$ cat src/rtl/cmp_mem_pkg.sv
// Shared types and width helpers for the compaction memory server.
// Imported by the interface, the RAM and the server top.
package cmp_mem_pkg;

  typedef enum logic [2:0] {
    IDLE,
    LOAD,
    START,
    SERVE,
    DUMP
  } e_srv_state;

  localparam int DEF_DEPTH = 32;
  localparam int DEF_WIDTH = 8;

  function automatic int addr_w(input int depth);
    return $clog2(depth);
  endfunction

  function automatic int cnt_w(input int depth);
    return $clog2(depth) + 1;
  endfunction

endpackage

$ cat src/rtl/cmp_mem_server_if.sv
// Host/controller bundle for cmp_mem_server.
// master drives requests, slave is the server.
interface cmp_mem_server_if
  import cmp_mem_pkg::*;
#(
  parameter int DEPTH = DEF_DEPTH,
  parameter int WIDTH = DEF_WIDTH
);
  localparam int AW = addr_w(DEPTH);

  logic             i_go;
  logic             i_ld_valid;
  logic             o_ld_ready;
  logic [WIDTH-1:0] i_ld_data;
  logic             o_start;
  logic             i_rden;
  logic             i_wren;
  logic [AW-1:0]    i_addr;
  logic [WIDTH-1:0] i_wdata;
  logic [WIDTH-1:0] o_rdata;
  logic             i_done;
  logic             o_dp_valid;
  logic             i_dp_ready;
  logic [WIDTH-1:0] o_dp_data;
  logic             o_dp_last;
  logic             o_busy;
  logic             o_err;

  modport master (
    output i_go, i_ld_valid, i_ld_data,
    output i_rden, i_wren, i_addr, i_wdata,
    output i_done, i_dp_ready,
    input  o_ld_ready, o_start, o_rdata,
    input  o_dp_valid, o_dp_data, o_dp_last,
    input  o_busy, o_err
  );

  modport slave (
    input  i_go, i_ld_valid, i_ld_data,
    input  i_rden, i_wren, i_addr, i_wdata,
    input  i_done, i_dp_ready,
    output o_ld_ready, o_start, o_rdata,
    output o_dp_valid, o_dp_data, o_dp_last,
    output o_busy, o_err
  );
endinterface

$ cat src/rtl/sp_ram_sync.sv
// Single-port RAM, synchronous write, registered read.
// Read register holds its value on cycles without a read.
module sp_ram_sync
  import cmp_mem_pkg::*;
#(
  parameter int DEPTH = DEF_DEPTH,
  parameter int WIDTH = DEF_WIDTH,
  localparam int AW = addr_w(DEPTH)
) (
  input  logic             i_clk,
  input  logic             i_rst,
  input  logic             i_we,
  input  logic             i_re,
  input  logic [AW-1:0]    i_addr,
  input  logic [WIDTH-1:0] i_wdata,
  output logic [WIDTH-1:0] o_rdata
);

  logic [WIDTH-1:0] mem [DEPTH];

  // array write; contents survive reset
  always_ff @(posedge i_clk) begin
    if (i_we) mem[i_addr] <= i_wdata;
  end

  // registered read, cleared by reset so outputs start at 0
  always_ff @(posedge i_clk) begin
    if (i_rst)     o_rdata <= '0;
    else if (i_re) o_rdata <= mem[i_addr];
  end

endmodule

$ cat src/rtl/cmp_mem_server.sv
// Memory server: load stream -> serve controller -> dump stream.
// Single RAM port muxed by FSM state.
module cmp_mem_server
  import cmp_mem_pkg::*;
#(
  parameter int DEPTH = DEF_DEPTH,
  parameter int WIDTH = DEF_WIDTH
) (
  input logic i_clk,
  input logic i_rst,
  cmp_mem_server_if.slave bus
);
  localparam int AW = addr_w(DEPTH);
  localparam int CW = cnt_w(DEPTH);
  localparam logic [CW-1:0] FULL = CW'(DEPTH);

  e_srv_state       state;
  logic [CW-1:0]    ld_ptr;
  logic [CW-1:0]    wr_cnt;
  logic [CW-1:0]    wr_cnt_nxt;
  logic [CW-1:0]    dp_ptr;
  logic             dp_valid;
  logic             dp_last;
  logic             err;
  logic             ram_we;
  logic             ram_re;
  logic [AW-1:0]    ram_addr;
  logic [WIDTH-1:0] ram_wdata;
  logic [WIDTH-1:0] ram_rdata;
  logic             ld_acc;
  logic             dp_issue;
  logic             dp_xfer;
  logic             strobe;
  logic             wr_full;

  assign ld_acc   = (state == LOAD) && bus.i_ld_valid;
  assign dp_issue = (state == DUMP)
                 && (!dp_valid || bus.i_dp_ready)
                 && (dp_ptr < wr_cnt);
  assign dp_xfer  = dp_valid && bus.i_dp_ready;
  assign strobe   = bus.i_rden || bus.i_wren;
  assign wr_full  = (wr_cnt == FULL);

  // write count including this cycle's write, saturating
  always_comb begin
    wr_cnt_nxt = wr_cnt;
    if (bus.i_wren && !wr_full)
      wr_cnt_nxt = wr_cnt + 1'b1;
  end

  // one requester per state drives the RAM port
  always_comb begin
    ram_we    = 1'b0;
    ram_re    = 1'b0;
    ram_addr  = '0;
    ram_wdata = '0;
    unique case (1'b1)
      ld_acc: begin
        ram_we    = 1'b1;
        ram_addr  = ld_ptr[AW-1:0];
        ram_wdata = bus.i_ld_data;
      end
      (state == SERVE): begin
        ram_we    = bus.i_wren;
        ram_re    = bus.i_rden && !bus.i_wren;
        ram_addr  = bus.i_addr;
        ram_wdata = bus.i_wdata;
      end
      dp_issue: begin
        ram_re    = 1'b1;
        ram_addr  = dp_ptr[AW-1:0];
      end
      default: ;
    endcase
  end

  sp_ram_sync #(
    .DEPTH (DEPTH),
    .WIDTH (WIDTH)
  ) u_ram (
    .i_clk   (i_clk),
    .i_rst   (i_rst),
    .i_we    (ram_we),
    .i_re    (ram_re),
    .i_addr  (ram_addr),
    .i_wdata (ram_wdata),
    .o_rdata (ram_rdata)
  );

  // job sequencing, pointers, dump handshake and sticky error
  always_ff @(posedge i_clk) begin
    if (i_rst) begin
      state    <= IDLE;
      ld_ptr   <= '0;
      wr_cnt   <= '0;
      dp_ptr   <= '0;
      dp_valid <= 1'b0;
      dp_last  <= 1'b0;
      err      <= 1'b0;
    end else begin
      if (strobe && state != SERVE) err <= 1'b1;
      case (state)
        IDLE: begin
          if (bus.i_go) begin
            ld_ptr <= '0;
            state  <= LOAD;
          end
        end
        LOAD: begin
          if (ld_acc) begin
            ld_ptr <= ld_ptr + 1'b1;
            if (ld_ptr == FULL - 1'b1) state <= START;
          end
        end
        START: begin
          wr_cnt <= '0;
          state  <= SERVE;
        end
        SERVE: begin
          wr_cnt <= wr_cnt_nxt;
          if (bus.i_rden && bus.i_wren) err <= 1'b1;
          if (bus.i_wren && wr_full)    err <= 1'b1;
          if (bus.i_done) begin
            dp_ptr <= '0;
            state  <= (wr_cnt_nxt == '0) ? IDLE : DUMP;
          end
        end
        DUMP: begin
          if (dp_issue) begin
            dp_ptr   <= dp_ptr + 1'b1;
            dp_valid <= 1'b1;
            dp_last  <= (dp_ptr == wr_cnt - 1'b1);
          end else if (dp_xfer) begin
            dp_valid <= 1'b0;
            dp_last  <= 1'b0;
            if (dp_last) state <= IDLE;
          end
        end
        default: state <= IDLE;
      endcase
    end
  end

  assign bus.o_ld_ready = (state == LOAD);
  assign bus.o_start    = (state == START);
  assign bus.o_rdata    = ram_rdata;
  assign bus.o_dp_data  = ram_rdata;
  assign bus.o_dp_valid = dp_valid;
  assign bus.o_dp_last  = dp_last;
  assign bus.o_busy     = (state != IDLE);
  assign bus.o_err      = err;

endmodule
$ cat src/flat_wrapper.sv
// flat-port wrapper written by rule: the top's interface ports become plain ports
module cmp_mem_server_flat import cmp_mem_pkg::*;
#(
  parameter int DEPTH = DEF_DEPTH,
  parameter int WIDTH = DEF_WIDTH
)
  (i_clk, i_rst, bus_i_go, bus_i_ld_valid, bus_i_ld_data, bus_i_rden, bus_i_wren, bus_i_addr, bus_i_wdata, bus_i_done, bus_i_dp_ready, bus_o_ld_ready, bus_o_start, bus_o_rdata, bus_o_dp_valid, bus_o_dp_data, bus_o_dp_last, bus_o_busy, bus_o_err);
  cmp_mem_server_if #(.DEPTH(DEPTH), .WIDTH(WIDTH)) bus_i ();
  input logic i_clk;
  input logic i_rst;
  input wire logic [$bits(bus_i.i_go)-1:0] bus_i_go;
  input wire logic [$bits(bus_i.i_ld_valid)-1:0] bus_i_ld_valid;
  input wire logic [$bits(bus_i.i_ld_data)-1:0] bus_i_ld_data;
  input wire logic [$bits(bus_i.i_rden)-1:0] bus_i_rden;
  input wire logic [$bits(bus_i.i_wren)-1:0] bus_i_wren;
  input wire logic [$bits(bus_i.i_addr)-1:0] bus_i_addr;
  input wire logic [$bits(bus_i.i_wdata)-1:0] bus_i_wdata;
  input wire logic [$bits(bus_i.i_done)-1:0] bus_i_done;
  input wire logic [$bits(bus_i.i_dp_ready)-1:0] bus_i_dp_ready;
  output wire logic [$bits(bus_i.o_ld_ready)-1:0] bus_o_ld_ready;
  output wire logic [$bits(bus_i.o_start)-1:0] bus_o_start;
  output wire logic [$bits(bus_i.o_rdata)-1:0] bus_o_rdata;
  output wire logic [$bits(bus_i.o_dp_valid)-1:0] bus_o_dp_valid;
  output wire logic [$bits(bus_i.o_dp_data)-1:0] bus_o_dp_data;
  output wire logic [$bits(bus_i.o_dp_last)-1:0] bus_o_dp_last;
  output wire logic [$bits(bus_i.o_busy)-1:0] bus_o_busy;
  output wire logic [$bits(bus_i.o_err)-1:0] bus_o_err;
  assign bus_i.i_go = bus_i_go;
  assign bus_i.i_ld_valid = bus_i_ld_valid;
  assign bus_i.i_ld_data = bus_i_ld_data;
  assign bus_i.i_rden = bus_i_rden;
  assign bus_i.i_wren = bus_i_wren;
  assign bus_i.i_addr = bus_i_addr;
  assign bus_i.i_wdata = bus_i_wdata;
  assign bus_i.i_done = bus_i_done;
  assign bus_i.i_dp_ready = bus_i_dp_ready;
  assign bus_o_ld_ready = bus_i.o_ld_ready;
  assign bus_o_start = bus_i.o_start;
  assign bus_o_rdata = bus_i.o_rdata;
  assign bus_o_dp_valid = bus_i.o_dp_valid;
  assign bus_o_dp_data = bus_i.o_dp_data;
  assign bus_o_dp_last = bus_i.o_dp_last;
  assign bus_o_busy = bus_i.o_busy;
  assign bus_o_err = bus_i.o_err;
  cmp_mem_server #(.DEPTH(DEPTH), .WIDTH(WIDTH)) u_core (.i_clk(i_clk), .i_rst(i_rst), .bus(bus_i));
endmodule
$ cat config.mk
export PLATFORM = ihp-sg13g2
export DESIGN_NAME = cmp_mem_server_flat
export DESIGN_NICKNAME = d
export VERILOG_FILES = /design/src/rtl/cmp_mem_pkg.sv /design/src/rtl/cmp_mem_server_if.sv /design/src/rtl/sp_ram_sync.sv /design/src/rtl/cmp_mem_server.sv /design/src/flat_wrapper.sv
export SDC_FILE = /design/constraint.sdc
export NUM_CORES = 1
export LEC_CHECK = 0
export ABC_CLOCK_PERIOD_IN_PS = 3500
export BUFFER_PORTS_ARGS = -buffer_cell sg13g2_buf_2
export CAP_MARGIN = 40
export CORE_MARGIN = 20
export CORE_UTILIZATION = 50
export DETAILED_ROUTE_END_ITERATION = 8
export PLACE_DENSITY = 0.73
export REMOVE_ABC_BUFFERS = 1
export SYNTH_ARGS = -nofsm -noshare
export SYNTH_HDL_FRONTEND = slang
export SYNTH_SLANG_ARGS = --single-unit
$ cat constraint.sdc
create_clock -name i_clk -period 3.5 [get_ports i_clk]
set_input_delay 0.175 -clock i_clk [delete_from_list [all_inputs] [get_ports i_clk]]
set_output_delay 0.175 -clock i_clk [all_outputs]
set_load 0.05 [all_outputs]
Yosys cells after proc, flatten, opt, wreduce, memory -nomap -nowiden
Memory sizes are Yosys's and may differ from the RTL's. A register that Yosys moved wholly into a read port is not among the register bits.
Index checks and enable logic that the tools add are counted.
{"block": "op_classes", "add_sub_neg": 4, "n_lt_le_gt_ge": 1, "n_eq_ne": 16, "n_mux": 30, "reduce_logical": 25}
{"cell": "$pmux 6 s2", "n": 3}
{"cell": "$mux 6", "n": 5}
{"cell": "$mux 3", "n": 8}
{"cell": "$add 6x1->6 const B", "n": 3}
{"cell": "$pmux 8 s2", "n": 1}
{"cell": "$pmux 3 s5", "n": 1}
{"cell": "$pmux 5 s3", "n": 1}
{"cell": "$ne 2x1->1 const B", "n": 5}
{"cell": "$logic_and 1x1->1", "n": 9}
{"cell": "$mux 1", "n": 9}
{"cell": "$reduce_bool 2->1", "n": 4}
{"cell": "$reduce_and 7->1", "n": 1}
{"cell": "$eq 3x2->1 const B", "n": 2}
{"cell": "$eq 6x5->1 const B", "n": 1}
{"cell": "$eq 6x6->1", "n": 1}
{"cell": "$eq 6x6->1 const B", "n": 1}
{"cell": "$logic_not 6->1", "n": 1}
{"cell": "$lt 6x6->1", "n": 1}
{"cell": "$ne 2x2->1 const B", "n": 3}
{"cell": "$reduce_and 3->1", "n": 2}
{"cell": "$sub 6x1->6 const B", "n": 1}
{"cell": "$pmux 1 s2", "n": 2}
{"cell": "$eq 3x1->1 const B", "n": 1}
{"cell": "$eq 3x3->1 const B", "n": 1}
{"cell": "6 further kinds", "n": 9}
{"block": "word_totals", "ff_bits": 24, "ramBits": 256, "output_inout_bits": 22, "wordCells": 84, "memories": 1}
{"name": "u_core.u_ram.mem", "depth": 32, "word_bits": 8, "rd": 1, "rd_clocked_by_memory_dff": 1, "write_ports": 1, "line_no": "sp_ram_sync.sv:19", "source": "logic [WIDTH-1:0] mem [DEPTH];"}

Depth between registers and ports, before layout
Gate-level depths: netlist of run 1.
{"block": "depth", "ltp_word": 8, "depth_mapped": 15, "depth_no_buf": 9}

By module
Synthesis of run 1 repeated with hierarchy kept, for this count alone.
{"block": "unflattened", "cells_unflattened": 1177, "area_unflattened_um2": 26489.1}
{"module": "sp_ram_sync", "instances": 1, "cells_per_inst": 921, "area_each_um2": 23129.6, "seq_area_each_um2": 12933.0}
{"module": "cmp_mem_server", "instances": 1, "cells_per_inst": 256, "area_each_um2": 3359.5, "seq_area_each_um2": 1175.7}

Least setup slack after synthesis of run 1
OpenSTA, ideal clock, no wires.
{"block": "synth_path", "path_type": "register -> register", "start": "register u_core.dp_valid, in the netlist u_core.bus.o_dp_valid", "end": "register u_core.u_ram.o_rdata[6] (read register of u_core.u_ram.mem)", "t_arrival_ns": 1.729, "required_ns": 3.367, "setup_slack_ns": 1.638, "stages_incl_launch_ff": 11, "cell_sequence": "dfrbpq_1 -> nor2b_1 -> nor4_2 -> and2_1 -> a221oi_1 -> buf_4 -> buf_4 -> buf_4 -> mux4_1 -> a221oi_1 -> a221oi_1"}
{"block": "synth_between", "elab_chain_cells": 5, "elab_cells_between_ends": 6, "cone_classes": "mux: 2; reduce/logical: 4"}
{"element": "from (decl)", "line_no": "cmp_mem_server.sv:22", "source": "logic dp_valid;"}
{"element": "from (signal assigned)", "line_no": "cmp_mem_server.sv:97", "source": "dp_valid <= 1'b0;"}
{"element": "from (signal assigned)", "line_no": "cmp_mem_server.sv:131", "source": "dp_valid <= 1'b1;"}
{"element": "from (signal assigned)", "line_no": "cmp_mem_server.sv:134", "source": "dp_valid <= 1'b0;"}
{"element": "$logic_not 1->1 *", "line_no": "cmp_mem_server.sv:38", "source": "&& (!dp_valid || bus.i_dp_ready)"}
{"element": "$logic_or 1x1->1 *", "line_no": "cmp_mem_server.sv:38"}
{"element": "$logic_and 1x1->1 *", "line_no": "cmp_mem_server.sv:38"}
{"element": "$logic_and 1x1->1 *", "line_no": "cmp_mem_server.sv:39", "source": "&& (dp_ptr < wr_cnt);"}
{"element": "$pmux 5 s3 / $pmux 1 s2 (equally long branches)", "line_no": "cmp_mem_server.sv:57", "source": "unique case (1'b1)"}
{"element": "to (decl)", "line_no": "sp_ram_sync.sv:16", "source": "output logic [WIDTH-1:0] o_rdata"}
Every way passes the cells marked *; elsewhere a longest branch is shown, timed or not.
A chain may end at the register's enable or synchronous reset.

Worst setup path in the final report of run 1
{"block": "layout_path", "start": "register u_core.state[2]", "end": "memory u_core.u_ram.mem[16][6] (netlist bit)"}
{"block": "layout_between", "elab_chain_cells": 5, "elab_cells_between_ends": 11, "cone_classes": "eq/ne: 3; mux: 5; reduce/logical: 3"}
{"element": "from (decl)", "line_no": "cmp_mem_server.sv:17", "source": "e_srv_state state;"}
{"element": "from (signal assigned)", "line_no": "cmp_mem_server.sv:125", "source": "state <= (wr_cnt_nxt == '0) ? IDLE : DUMP;"}
{"element": "$eq 3x1->1", "line_no": "cmp_mem_server.sv:36", "source": "assign ld_acc = (state == LOAD) && bus.i_ld_valid;"}
{"element": "$logic_and 1x1->1", "line_no": "cmp_mem_server.sv:36"}
{"element": "$pmux 1 s2", "line_no": "cmp_mem_server.sv:57"}
{"element": "$mux 1", "line_no": "sp_ram_sync.sv:23", "source": "if (i_we) mem[i_addr] <= i_wdata;"}
{"element": "$mux 1 (not written as such)", "line_no": "sp_ram_sync.sv:23"}
{"element": "to (decl)", "line_no": "sp_ram_sync.sv:19"}
Several ways; a longest one is shown, not always the timed one.

==> flow_summary.json, run 1 <==
{
  "synth_area_mm2": 0.0263,
  "netlist.area_leader.share_pct": 53.6,
  "yosysMostFrequentCell": "dfrbpq_1",
  "first_iter_violations": 716,
  "ctsResizeCount": 0,
  "synth_cells": 1457,
  "vias": 11400,
  "nets": 1865,
  "drtPass1Iterations": 5,
  "synth_top_area_cell": "dfrbpq_1",
  "hold_viol": 0,
  "grt_pass1_wl_um": 79700,
  "insertion_delay_ps": 310,
  "tapCellCount": 0,
  "endpoint_kind": "flop",
  "worst_slack_ps": 552,
  "antenna_found_initial": 0,
  "rows": 59,
  "cts_tree": "done",
  "clock-sinks": 288,
  "p_leak_uw": 1.47,
  "grt_usage_pct": 9.37,
  "ys_top_cells_by_area": "dfrbpq_1, a21oi_1, nor2_1, mux4_1, o21ai_1",
  "final_max_slew_viol_count": 0,
  "required_ps": 3670,
  "routed_wl_um": 52400,
  "hpwl_um": 40500,
  "max_freq_mhz": 339,
  "synth.yosys.seq_area_share_pct": 53.6,
  "cts_buffers": 45,
  "grt_pass1_vias": 11300,
  "startpoint_type": "flop",
  "synth.avg_cell_area_um2": 18.1,
  "fin_crit_sh_pct": 84.2,
  "ys_warn_count": 1,
  "h-tree-depth": 3,
  "routabilityCongestion": 0.503,
  "p_per_area_mw_per_mm2": 287,
  "n_antenna_cell": 0,
  "die_x_um": 269,
  "worst_hold_slack_ps": 151,
  "wl_metal3_um": 23000,
  "drcViolationCount": 0,
  "slew_headroom_pct": 71.4,
  "crit_arrival_ps": 3120,
  "irDropWorstVdd_uv": 5530,
  "worstMarginPinSlew_ps": 717,
  "status": "complete, no violations",
  "hold_class": "input pin to flop",
  "via_per_inst": 6.21,
  "cts.path.max_buffers": 3,
  "cts-root-buf": "buf_8",
  "postCtsHoldBufs": 0,
  "coreArea_mm2": 0.0511,
  "cap_viol_max_count": 0,
  "setup.worst_path.class": "flop to flop",
  "drv_fanout": 0,
  "dieArea_mm2": 0.0726,
  "io_buffer_count": 50,
  "postRouteAntennaNets": 0,
  "dr_wl_metal4_um": 2060,
  "ys_seq_elements": 288,
  "rsz0062_at_grt": "no",
  "start_util_pct": 51.5,
  "wl_per_cell_um": 28.5,
  "yosys.cell_types.count": 35,
  "path_clk_slew_ps": 30,
  "synth_flop_cell": "dfrbpq_1",
  "fin_skew_ps": 12.5,
  "utilization_pct": 59.3,
  "pre_cts_ws_ps": 621,
  "cp_max_fo": 8,
  "setup_viol_count_final": 0,
  "drive_above_1_share_pct": 6.69,
  "area_growth_pct": 15.0,
  "route.layer.metal2.wl_um": 27300,
  "io_pins": 51,
  "die_h_um": 269,
  "finalCriticalPeriod_ps": 2950,
  "cts_setup_buffers": 0,
  "grt_max_degree": 9,
  "synthTopCellsByCount": "dfrbpq_1, nor2_1, a21oi_1",
  "grt_overflow": 0
}
flip-flops by register name, indices dropped and copies added (netlist names):
name,count
u_core.bus.o_dp_last,1
u_core.bus.o_dp_valid,1
u_core.bus.o_err,1
u_core.dp_ptr,6
u_core.ld_ptr,6
u_core.state,3
u_core.u_ram.mem,256
u_core.u_ram.o_rdata,8
u_core.wr_cnt,6
area by class of cell:
cell class	count	area [µm²]
inverters	24	131
repair buffers	213	1650
clock buffers	49	2030
fillers	2612	20800
multi-input cells	976	10300
tie cells	288	2090
flip-flops and latches	288	14100
through the flow:
step,total power (µW),TNS [ps],cell area [µm²],std cells
3_5_place_dp,5910,0,28200,1789
6_report,8700,0,30300,1838
5_1_grt,8940,0,30300,1838
3_3_place_gp,5890,0,28200,1789
4_1_cts,8710,0,30300,1838
2_1_floorplan,5700,-1441600,26600,1576
worst paths after layout:
| check | startpoint | end | slack (ps) | cells after the start |
|---|---|---|---|---|
| max | u_core.state[2] | u_core.u_ram.mem[16][6] | 550 | 14 |
| min | bus_i_rden | u_core.bus.o_err | 150 | 5 |
| max reg2reg | u_core.state[2] | u_core.u_ram.mem[16][6] | 550 | 14 |
| min reg2reg | u_core.u_ram.mem[14][2] | u_core.u_ram.mem[14][2] | 280 | 2 |
cell usage in the layout (no fill, tap or decap), drive strengths merged, types with 25 or more instances in the layout:
cell type	n
a21oi	192
a221oi	25
a22oi	36
buf	262
dfrbpq	288
mux2	57
mux4	35
nand2	136
nand3	48
nor2	204
nor2b	25
o21ai	122
tiehi	288
critical path, stage by stage (launching register included):
cell and delay, ps:
dfrbpq_1 180, buf_1 160, inv_1 120, nor4_2 220, buf_1 180, buf_1 170
and3_1 170, a221oi_1 310, nor3_2 300, buf_1 240, nor2b_1 250, buf_1 210
buf_1 160, nor2_1 60, a21oi_1 60
report_power, final:
group          switching, µW  internal [µW]
Sequential              99.6           4810
Clock                    961           1840
Combinational            595            390
routing by layer:
metal | up-vias | track usage (%) | part of all wire (%)
Metal5 | - | 0 | 0.18
Metal2 | 5334 | 23.5 | 52
Metal1 | 5774 | - | -
Metal3 | 295 | 14.7 | 44
Metal4 | 8 | 0.196 | 3.9
kinds of logic (layout without fill, tap and decap cells):
logic type,Yosys count,in the layout,share of synthesized area [%]
other,1,288,0.0276
xor gates and xnor gates,7,7,0.386
AOI/OAI and AO/OA,389,389,14.4
buffers and inverters,192,286,7.36
muxes,92,92,9.00
DFF,288,288,53.6
and+or+nand+nor,488,488,15.2
Power figures use the tool's default switching activity.
==> inputs of run 2 (changes only) <==
- ABC_AREA: not set -> 1
- ABC_CLOCK_PERIOD_IN_PS: 3500 -> 2700
- PLACE_DENSITY: 0.73 -> 0.76
- clock period: 3.5 -> 2.7 ns (I/O delays scaled with it)
==> flow_summary.json, run 2 <==
{
  "dpl.cell_count": 2104,
  "synth_flop_cell": "dfrbpq_1",
  "p_leak_uw": 1.41,
  "cts_setup_buffers": 0,
  "irDropWorstVdd_uv": 49700,
  "grt_overflow": 0,
  "die_h_um": 269,
  "slowest_stage": "buf_1",
  "n_antenna_cell": 0,
  "area_growth_pct": 17.2,
  "max_stage_delay_ps": 300,
  "routed_wl_um": 55900,
  "synth.yosys.seq_area_share_pct": 53.8,
  "first_iter_violations": 712,
  "grt_pass1_wl_um": 86300,
  "synth_area_mm2": 0.0262,
  "min_from": "bus_i_wren",
  "crit_path_start": "u_core.dp_ptr[1]",
  "synth_cells": 1718,
  "hpwl_um": 42600,
  "netlist.area_leader.share_pct": 53.8,
  "layout_commonest_cell": "nand2_1",
  "cts_tree": "done",
  "hold_viol": 0,
  "route.layer.metal2.wl_um": 28300,
  "ys_seq_elements": 288,
  "dieArea_mm2": 0.0724,
  "status": "complete, no violations",
  "die_x_um": 269,
  "worstMarginPinSlew_ps": 777,
  "io_pins": 51,
  "synth-compound-area-share_pct": 12.7,
  "io_buffer_count": 50,
  "finalCriticalPeriod_ps": 2390,
  "mostFrequentLayoutCells": "nand2_1, dfrbpq_1, tiehi",
  "insertion_delay_ps": 320,
  "r2r_start": "u_core.dp_ptr[1]",
  "ys_warn_count": 1,
  "top_register": "u_core.u_ram.mem",
  "grt_pass1_vias": 12500,
  "postRouteAntennaNets": 0,
  "synthTopCellsByCount": "nand2_1, dfrbpq_1, o21ai_1",
  "startpoint_type": "flop",
  "grt_max_degree": 9,
  "wl_per_cell_um": 26.0,
  "fill_cells": 2698,
  "setup_viol_count_final": 0,
  "drtPass1Iterations": 5,
  "max_freq_mhz": 418,
  "p_per_area_mw_per_mm2": 340,
  "nets": 2181,
  "cts-root-buf": "buf_8",
  "setup.worst_path.class": "flop to flop",
  "multi_input_area_mm2": 0.0104,
  "dr_wl_metal4_um": 3350,
  "yosys.cell_types.count": 31,
  "yosysMostFrequentCell": "nand2_1",
  "regArea_mm2": 0.0141,
  "drive_above_1_share_pct": 8.31,
  "drcViolationCount": 0,
  "power_uw": 10500,
  "cap_viol_max_count": 0,
  "drv_fanout": 0,
  "synth_comb_area_leader": "simple AND/OR/NAND/NOR gates",
  "setup-tns-final_ps": 0,
  "endpoint_kind": "flop",
  "via_per_inst": 5.89,
  "path_cells": "inv_1 -> nor2_1 -> nor2_1 -> nand2_1 -> nand2_1 -> nand2_1 -> nand2_2 -> nand2_2 -> nor2_1 -> nor2b_1 -> nand2_2 -> nor2_1 -> buf_1 -> nand2_2 -> buf_1 -> nand2_1 -> o21ai_1",
  "required_ps": 2870,
  "largestRegisters": "u_core.u_ram.mem x256, u_core.u_ram.o_rdata x8",
  "ys_top_cells_by_area": "dfrbpq_1, nand2_1, o21ai_1, nor2_1, nand3_1",
  "grt_usage_pct": 10.1,
  "h-tree-depth": 3,
  "tapCellCount": 0,
  "vias": 12700,
  "routabilityCongestion": 0.497,
  "path_clk_slew_ps": 20,
  "clock-sinks": 288,
  "hold_class": "input pin to flop",
  "synth_simple_gate_area_share_pct": 26.1,
  "cts.path.max_buffers": 3,
  "largest_reg_flops": 256,
  "final_max_slew_viol_count": 0,
  "slew_headroom_pct": 69.0,
  "coreArea_mm2": 0.0510,
  "cts_buffers": 45,
  "start_util_pct": 51.5,
  "crit_arrival_ps": 2560,
  "fin_skew_ps": 14.7,
  "cp_max_fo": 7,
  "wl_metal3_um": 24100,
  "cpLargestDelayFamily": "simple AND/OR/NAND/NOR gates",
  "rsz0062_at_grt": "no",
  "synth.avg_cell_area_um2": 15.3,
  "path_buf_inv": 3,
  "fin_cells": 2154,
  "antenna_found_initial": 0,
  "synth_top_area_cell": "dfrbpq_1",
  "synthMuxAreaShare_pct": 0.0691,
  "fin_crit_sh_pct": 88.7,
  "rows": 59,
  "synth_xor_area_share_pct": 0.719
}
## run 2: area by class of cell
| cell class | count | area share [%] |
|---|---|---|
| flip-flops and latches | 288 | 45.9 |
| multi-input cells | 1247 | 33.8 |
| tie cells | 288 | 6.80 |
| clock buffers | 49 | 6.59 |
| repair buffers | 228 | 5.81 |
| inverters | 54 | 1.13 |
## run 2: per-stage QoR
stage          cell area [µm²]  utilization [%]  worst slack, ps  hold slack [ps]
2_1_floorplan            26900                -            -1150              188
3_3_place_gp             28700             56.4              377              277
3_5_place_dp             28700             56.4              352              279
4_1_cts                  30800             60.4              319             25.9
5_1_grt                  30800             60.4              102             28.2
6_report                 30800             60.4              305             53.3
## run 2: what timing repair did
action / 4_1_cts / 5_1_grt
hold endpoints to repair: 1 / 0
hold buffers: 1 / 0
resized for setup: 0 / 0
## run 2: worst reg2reg max path: stages, from the launching register on
cell and delay (ps):
dfrbpq_1 240, inv_1 100, nor2_1 70, nor2_1 40, nand2_1 40, nand2_1 50
nand2_1 50, nand2_2 70, nand2_2 60, nor2_1 40, nor2b_1 290, nand2_2 250
nor2_1 250, buf_1 300, nand2_2 120, buf_1 150, nand2_1 80, o21ai_1 70
## run 2: kinds of logic (layout without fill, tap and decap cells)
group / after synthesis / in the layout
AOI/OAI and AO/OA: 357 / 357
muxes: 1 / 1
xor gates and xnor gates: 13 / 13
other: 1 / 288
DFF: 288 / 288
and+or+nand+nor: 876 / 876
buffers and inverters: 182 / 331
## run 2: worst paths after layout
check	to	slack, ps	cells past startpoint
worst max-delay path	u_core.u_ram.mem[18][2]	310	17
worst min register to register	u_core.u_ram.mem[0][7]	290	2
worst max register to register	u_core.u_ram.mem[18][2]	310	17
worst min-delay path	u_core.bus.o_err	50	3
## run 2: report_power, final
part,switching (µW),internal (µW)
clock,1270,2390
combinational,648,207
sequential,43.0,5920
## run 2: layer usage
metal | up-vias | share of wire [%] | track usage [%]
Metal1 | 6409 | - | -
Metal4 | 17 | 6.0 | 0.428
Metal3 | 463 | 43 | 15.6
Metal2 | 5808 | 51 | 25.5
Metal5 | - | 0.23 | 0
==> inputs of run 3 (changes only) <==
- PLACE_DENSITY: 0.76 -> 0.74
==> flow_summary.json, run 3 (synthesis results as in run 2) <==
{
  "p_leak_uw": 1.41,
  "start_util_pct": 51.5,
  "hpwl_um": 42900,
  "min_from": "i_rst",
  "crit_path_start": "u_core.state[1]",
  "endpoint_kind": "flop",
  "worst_slack_ps": 228,
  "max_freq_mhz": 405,
  "grt_max_degree": 9,
  "grt_pass1_vias": 12400,
  "grt_pass1_wl_um": 85400,
  "pre_cts_ws_ps": 365,
  "setup_viol_count_final": 0,
  "whs_path_depth": 2,
  "swShare_pct": 18.7,
  "pwr-share-comb_pct": 8.3,
  "drtPass1Iterations": 5,
  "ctsResizeCount": 0,
  "slowest_stage": "nor2_1",
  "rsz0062_at_grt": "no",
  "irDropWorstVdd_uv": 10500,
  "wl_per_cell_um": 26.0,
  "h-tree-depth": 3,
  "via_per_inst": 5.89,
  "p_per_area_mw_per_mm2": 341,
  "largest_reg_flops": 256,
  "vias": 12700,
  "routed_wl_um": 56100,
  "grt_usage_pct": 10.0,
  "worst_hold_slack_ps": 26.5,
  "grt_overflow": 0,
  "postRouteAntennaNets": 0,
  "cp_common_cell": "nor2_1",
  "final_max_slew_viol_count": 0,
  "die_x_um": 269,
  "cap_viol_max_count": 0,
  "largestRegisters": "u_core.u_ram.mem x256, u_core.u_ram.o_rdata x8",
  "hold_viol": 0,
  "crit_arrival_ps": 2650,
  "dieArea_mm2": 0.0724,
  "path_clk_slew_ps": 30,
  "drv_fanout": 0,
  "utilization_pct": 60.4,
  "insertion_delay_ps": 310,
  "regArea_mm2": 0.0141,
  "multi_input_area_mm2": 0.0104,
  "drcViolationCount": 0,
  "io_pins": 51,
  "r2r_end": "u_core.u_ram.o_rdata[5]",
  "postCtsHoldBufs": 0,
  "cts_tree": "done",
  "antenna_found_initial": 0,
  "area_growth_pct": 17.3,
  "slew_headroom_pct": 69.0,
  "top_layer": "Metal5",
  "worstMarginPinSlew_ps": 778,
  "tapCellCount": 0,
  "r2r_start": "u_core.state[1]",
  "dpl.cell_count": 2104,
  "hold_class": "input pin to flop",
  "routabilityCongestion": 0.503,
  "die_h_um": 269,
  "cp_max_fo": 8,
  "holdPathEnd": "u_core.bus.o_err",
  "coreArea_mm2": 0.0510,
  "cts.path.max_buffers": 3,
  "switchingPower_uw": 1960,
  "max_stage_delay_ps": 250,
  "first_iter_violations": 782,
  "nets": 2180,
  "wl_metal3_um": 24100,
  "top_register": "u_core.u_ram.mem",
  "io_buffer_count": 50,
  "dr_wl_metal4_um": 3170,
  "setup-tns-final_ps": 0,
  "rows": 59,
  "fin_skew_ps": 19.0,
  "intPower_uw": 8520,
  "clock-sinks": 288,
  "n_antenna_cell": 0,
  "cts-root-buf": "buf_8",
  "mostFrequentLayoutCells": "nand2_1, dfrbpq_1, tiehi",
  "ff2ff_path_depth": 17,
  "cts_setup_buffers": 0,
  "p_clk_share_pct": 34.9,
  "status": "complete, no violations",
  "path_cells": "inv_2 -> nor2_1 -> inv_2 -> nor2_1 -> a22oi_1 -> nand2_1 -> buf_1 -> nor2_1 -> buf_1 -> nand2_1 -> nand2_1 -> nor2_1 -> nor2_1 -> nor2_1 -> nand3_1 -> nor2_1 -> nor2b_1",
  "layout_commonest_cell": "nand2_1",
  "finalCriticalPeriod_ps": 2470,
  "setup.worst_path.class": "flop to flop",
  "route.layer.metal2.wl_um": 28800,
  "startpoint_type": "flop",
  "required_ps": 2880,
  "cts_buffers": 45,
  "worst-r2r-setup-slack_ps": 230,
  "fin_cells": 2153,
  "seqPwrFrac_pct": 56.9,
  "fin_crit_sh_pct": 91.5,
  "fill_cells": 2702,
  "drive_above_1_share_pct": 8.36
}
run 3: cell type report:
class / count / area share, %
flip-flops and latches: 288 / 45.8
multi-input cells: 1247 / 33.8
clock buffers: 49 / 6.58
tie cells: 288 / 6.79
repair buffers: 227 / 5.87
inverters: 54 / 1.13
run 3: critical path, delay by kind of cell, from the launching register on:
family                 cells  cell delay, ps
AOI/OAI and AO/OA          1             190
and+or+nand+nor           12            1440
DFF                        1             200
buffers and inverters      4             510
run 3: worst max path at each step:
stage / end / slack (ps) / cells after the start
floorplan: u_core.u_ram.mem[0][7] / -1150 / 10
global placement: u_core.u_ram.o_rdata[6] / 450 / 21
detailed placement: u_core.u_ram.o_rdata[5] / 360 / 18
CTS: u_core.u_ram.o_rdata[5] / 290 / 17
global route: u_core.u_ram.o_rdata[5] / 20 / 18
finish: u_core.u_ram.o_rdata[5] / 230 / 17
run 3: power groups by stage:
stage                     sequential (µW)  combinational (µW)  clock [µW]
after global placement               6010                 840           0
final                                5960                 868        3650
after detailed placement             6010                 850           0
after floorplan                      6010                 448           0
after global routing                 5960                 956        3810
after CTS                            5960                 859        3660
run 3: per-stage QoR:
| stage | power, µW | area [µm²] |
|---|---|---|
| after floorplan | 6450 | 26900 |
| after global placement | 6850 | 28800 |
| after detailed placement | 6860 | 28800 |
| after CTS | 10500 | 30800 |
| after global routing | 10700 | 30800 |
| final | 10500 | 30800 |
run 3: layer usage:
| metal | vias up | global-route usage [%] |
|---|---|---|
| Metal2 | 5806 | 25.2 |
| Metal4 | 4 | 0.451 |
| Metal5 | - | 0 |
| Metal1 | 6425 | - |
| Metal3 | 443 | 15.5 |
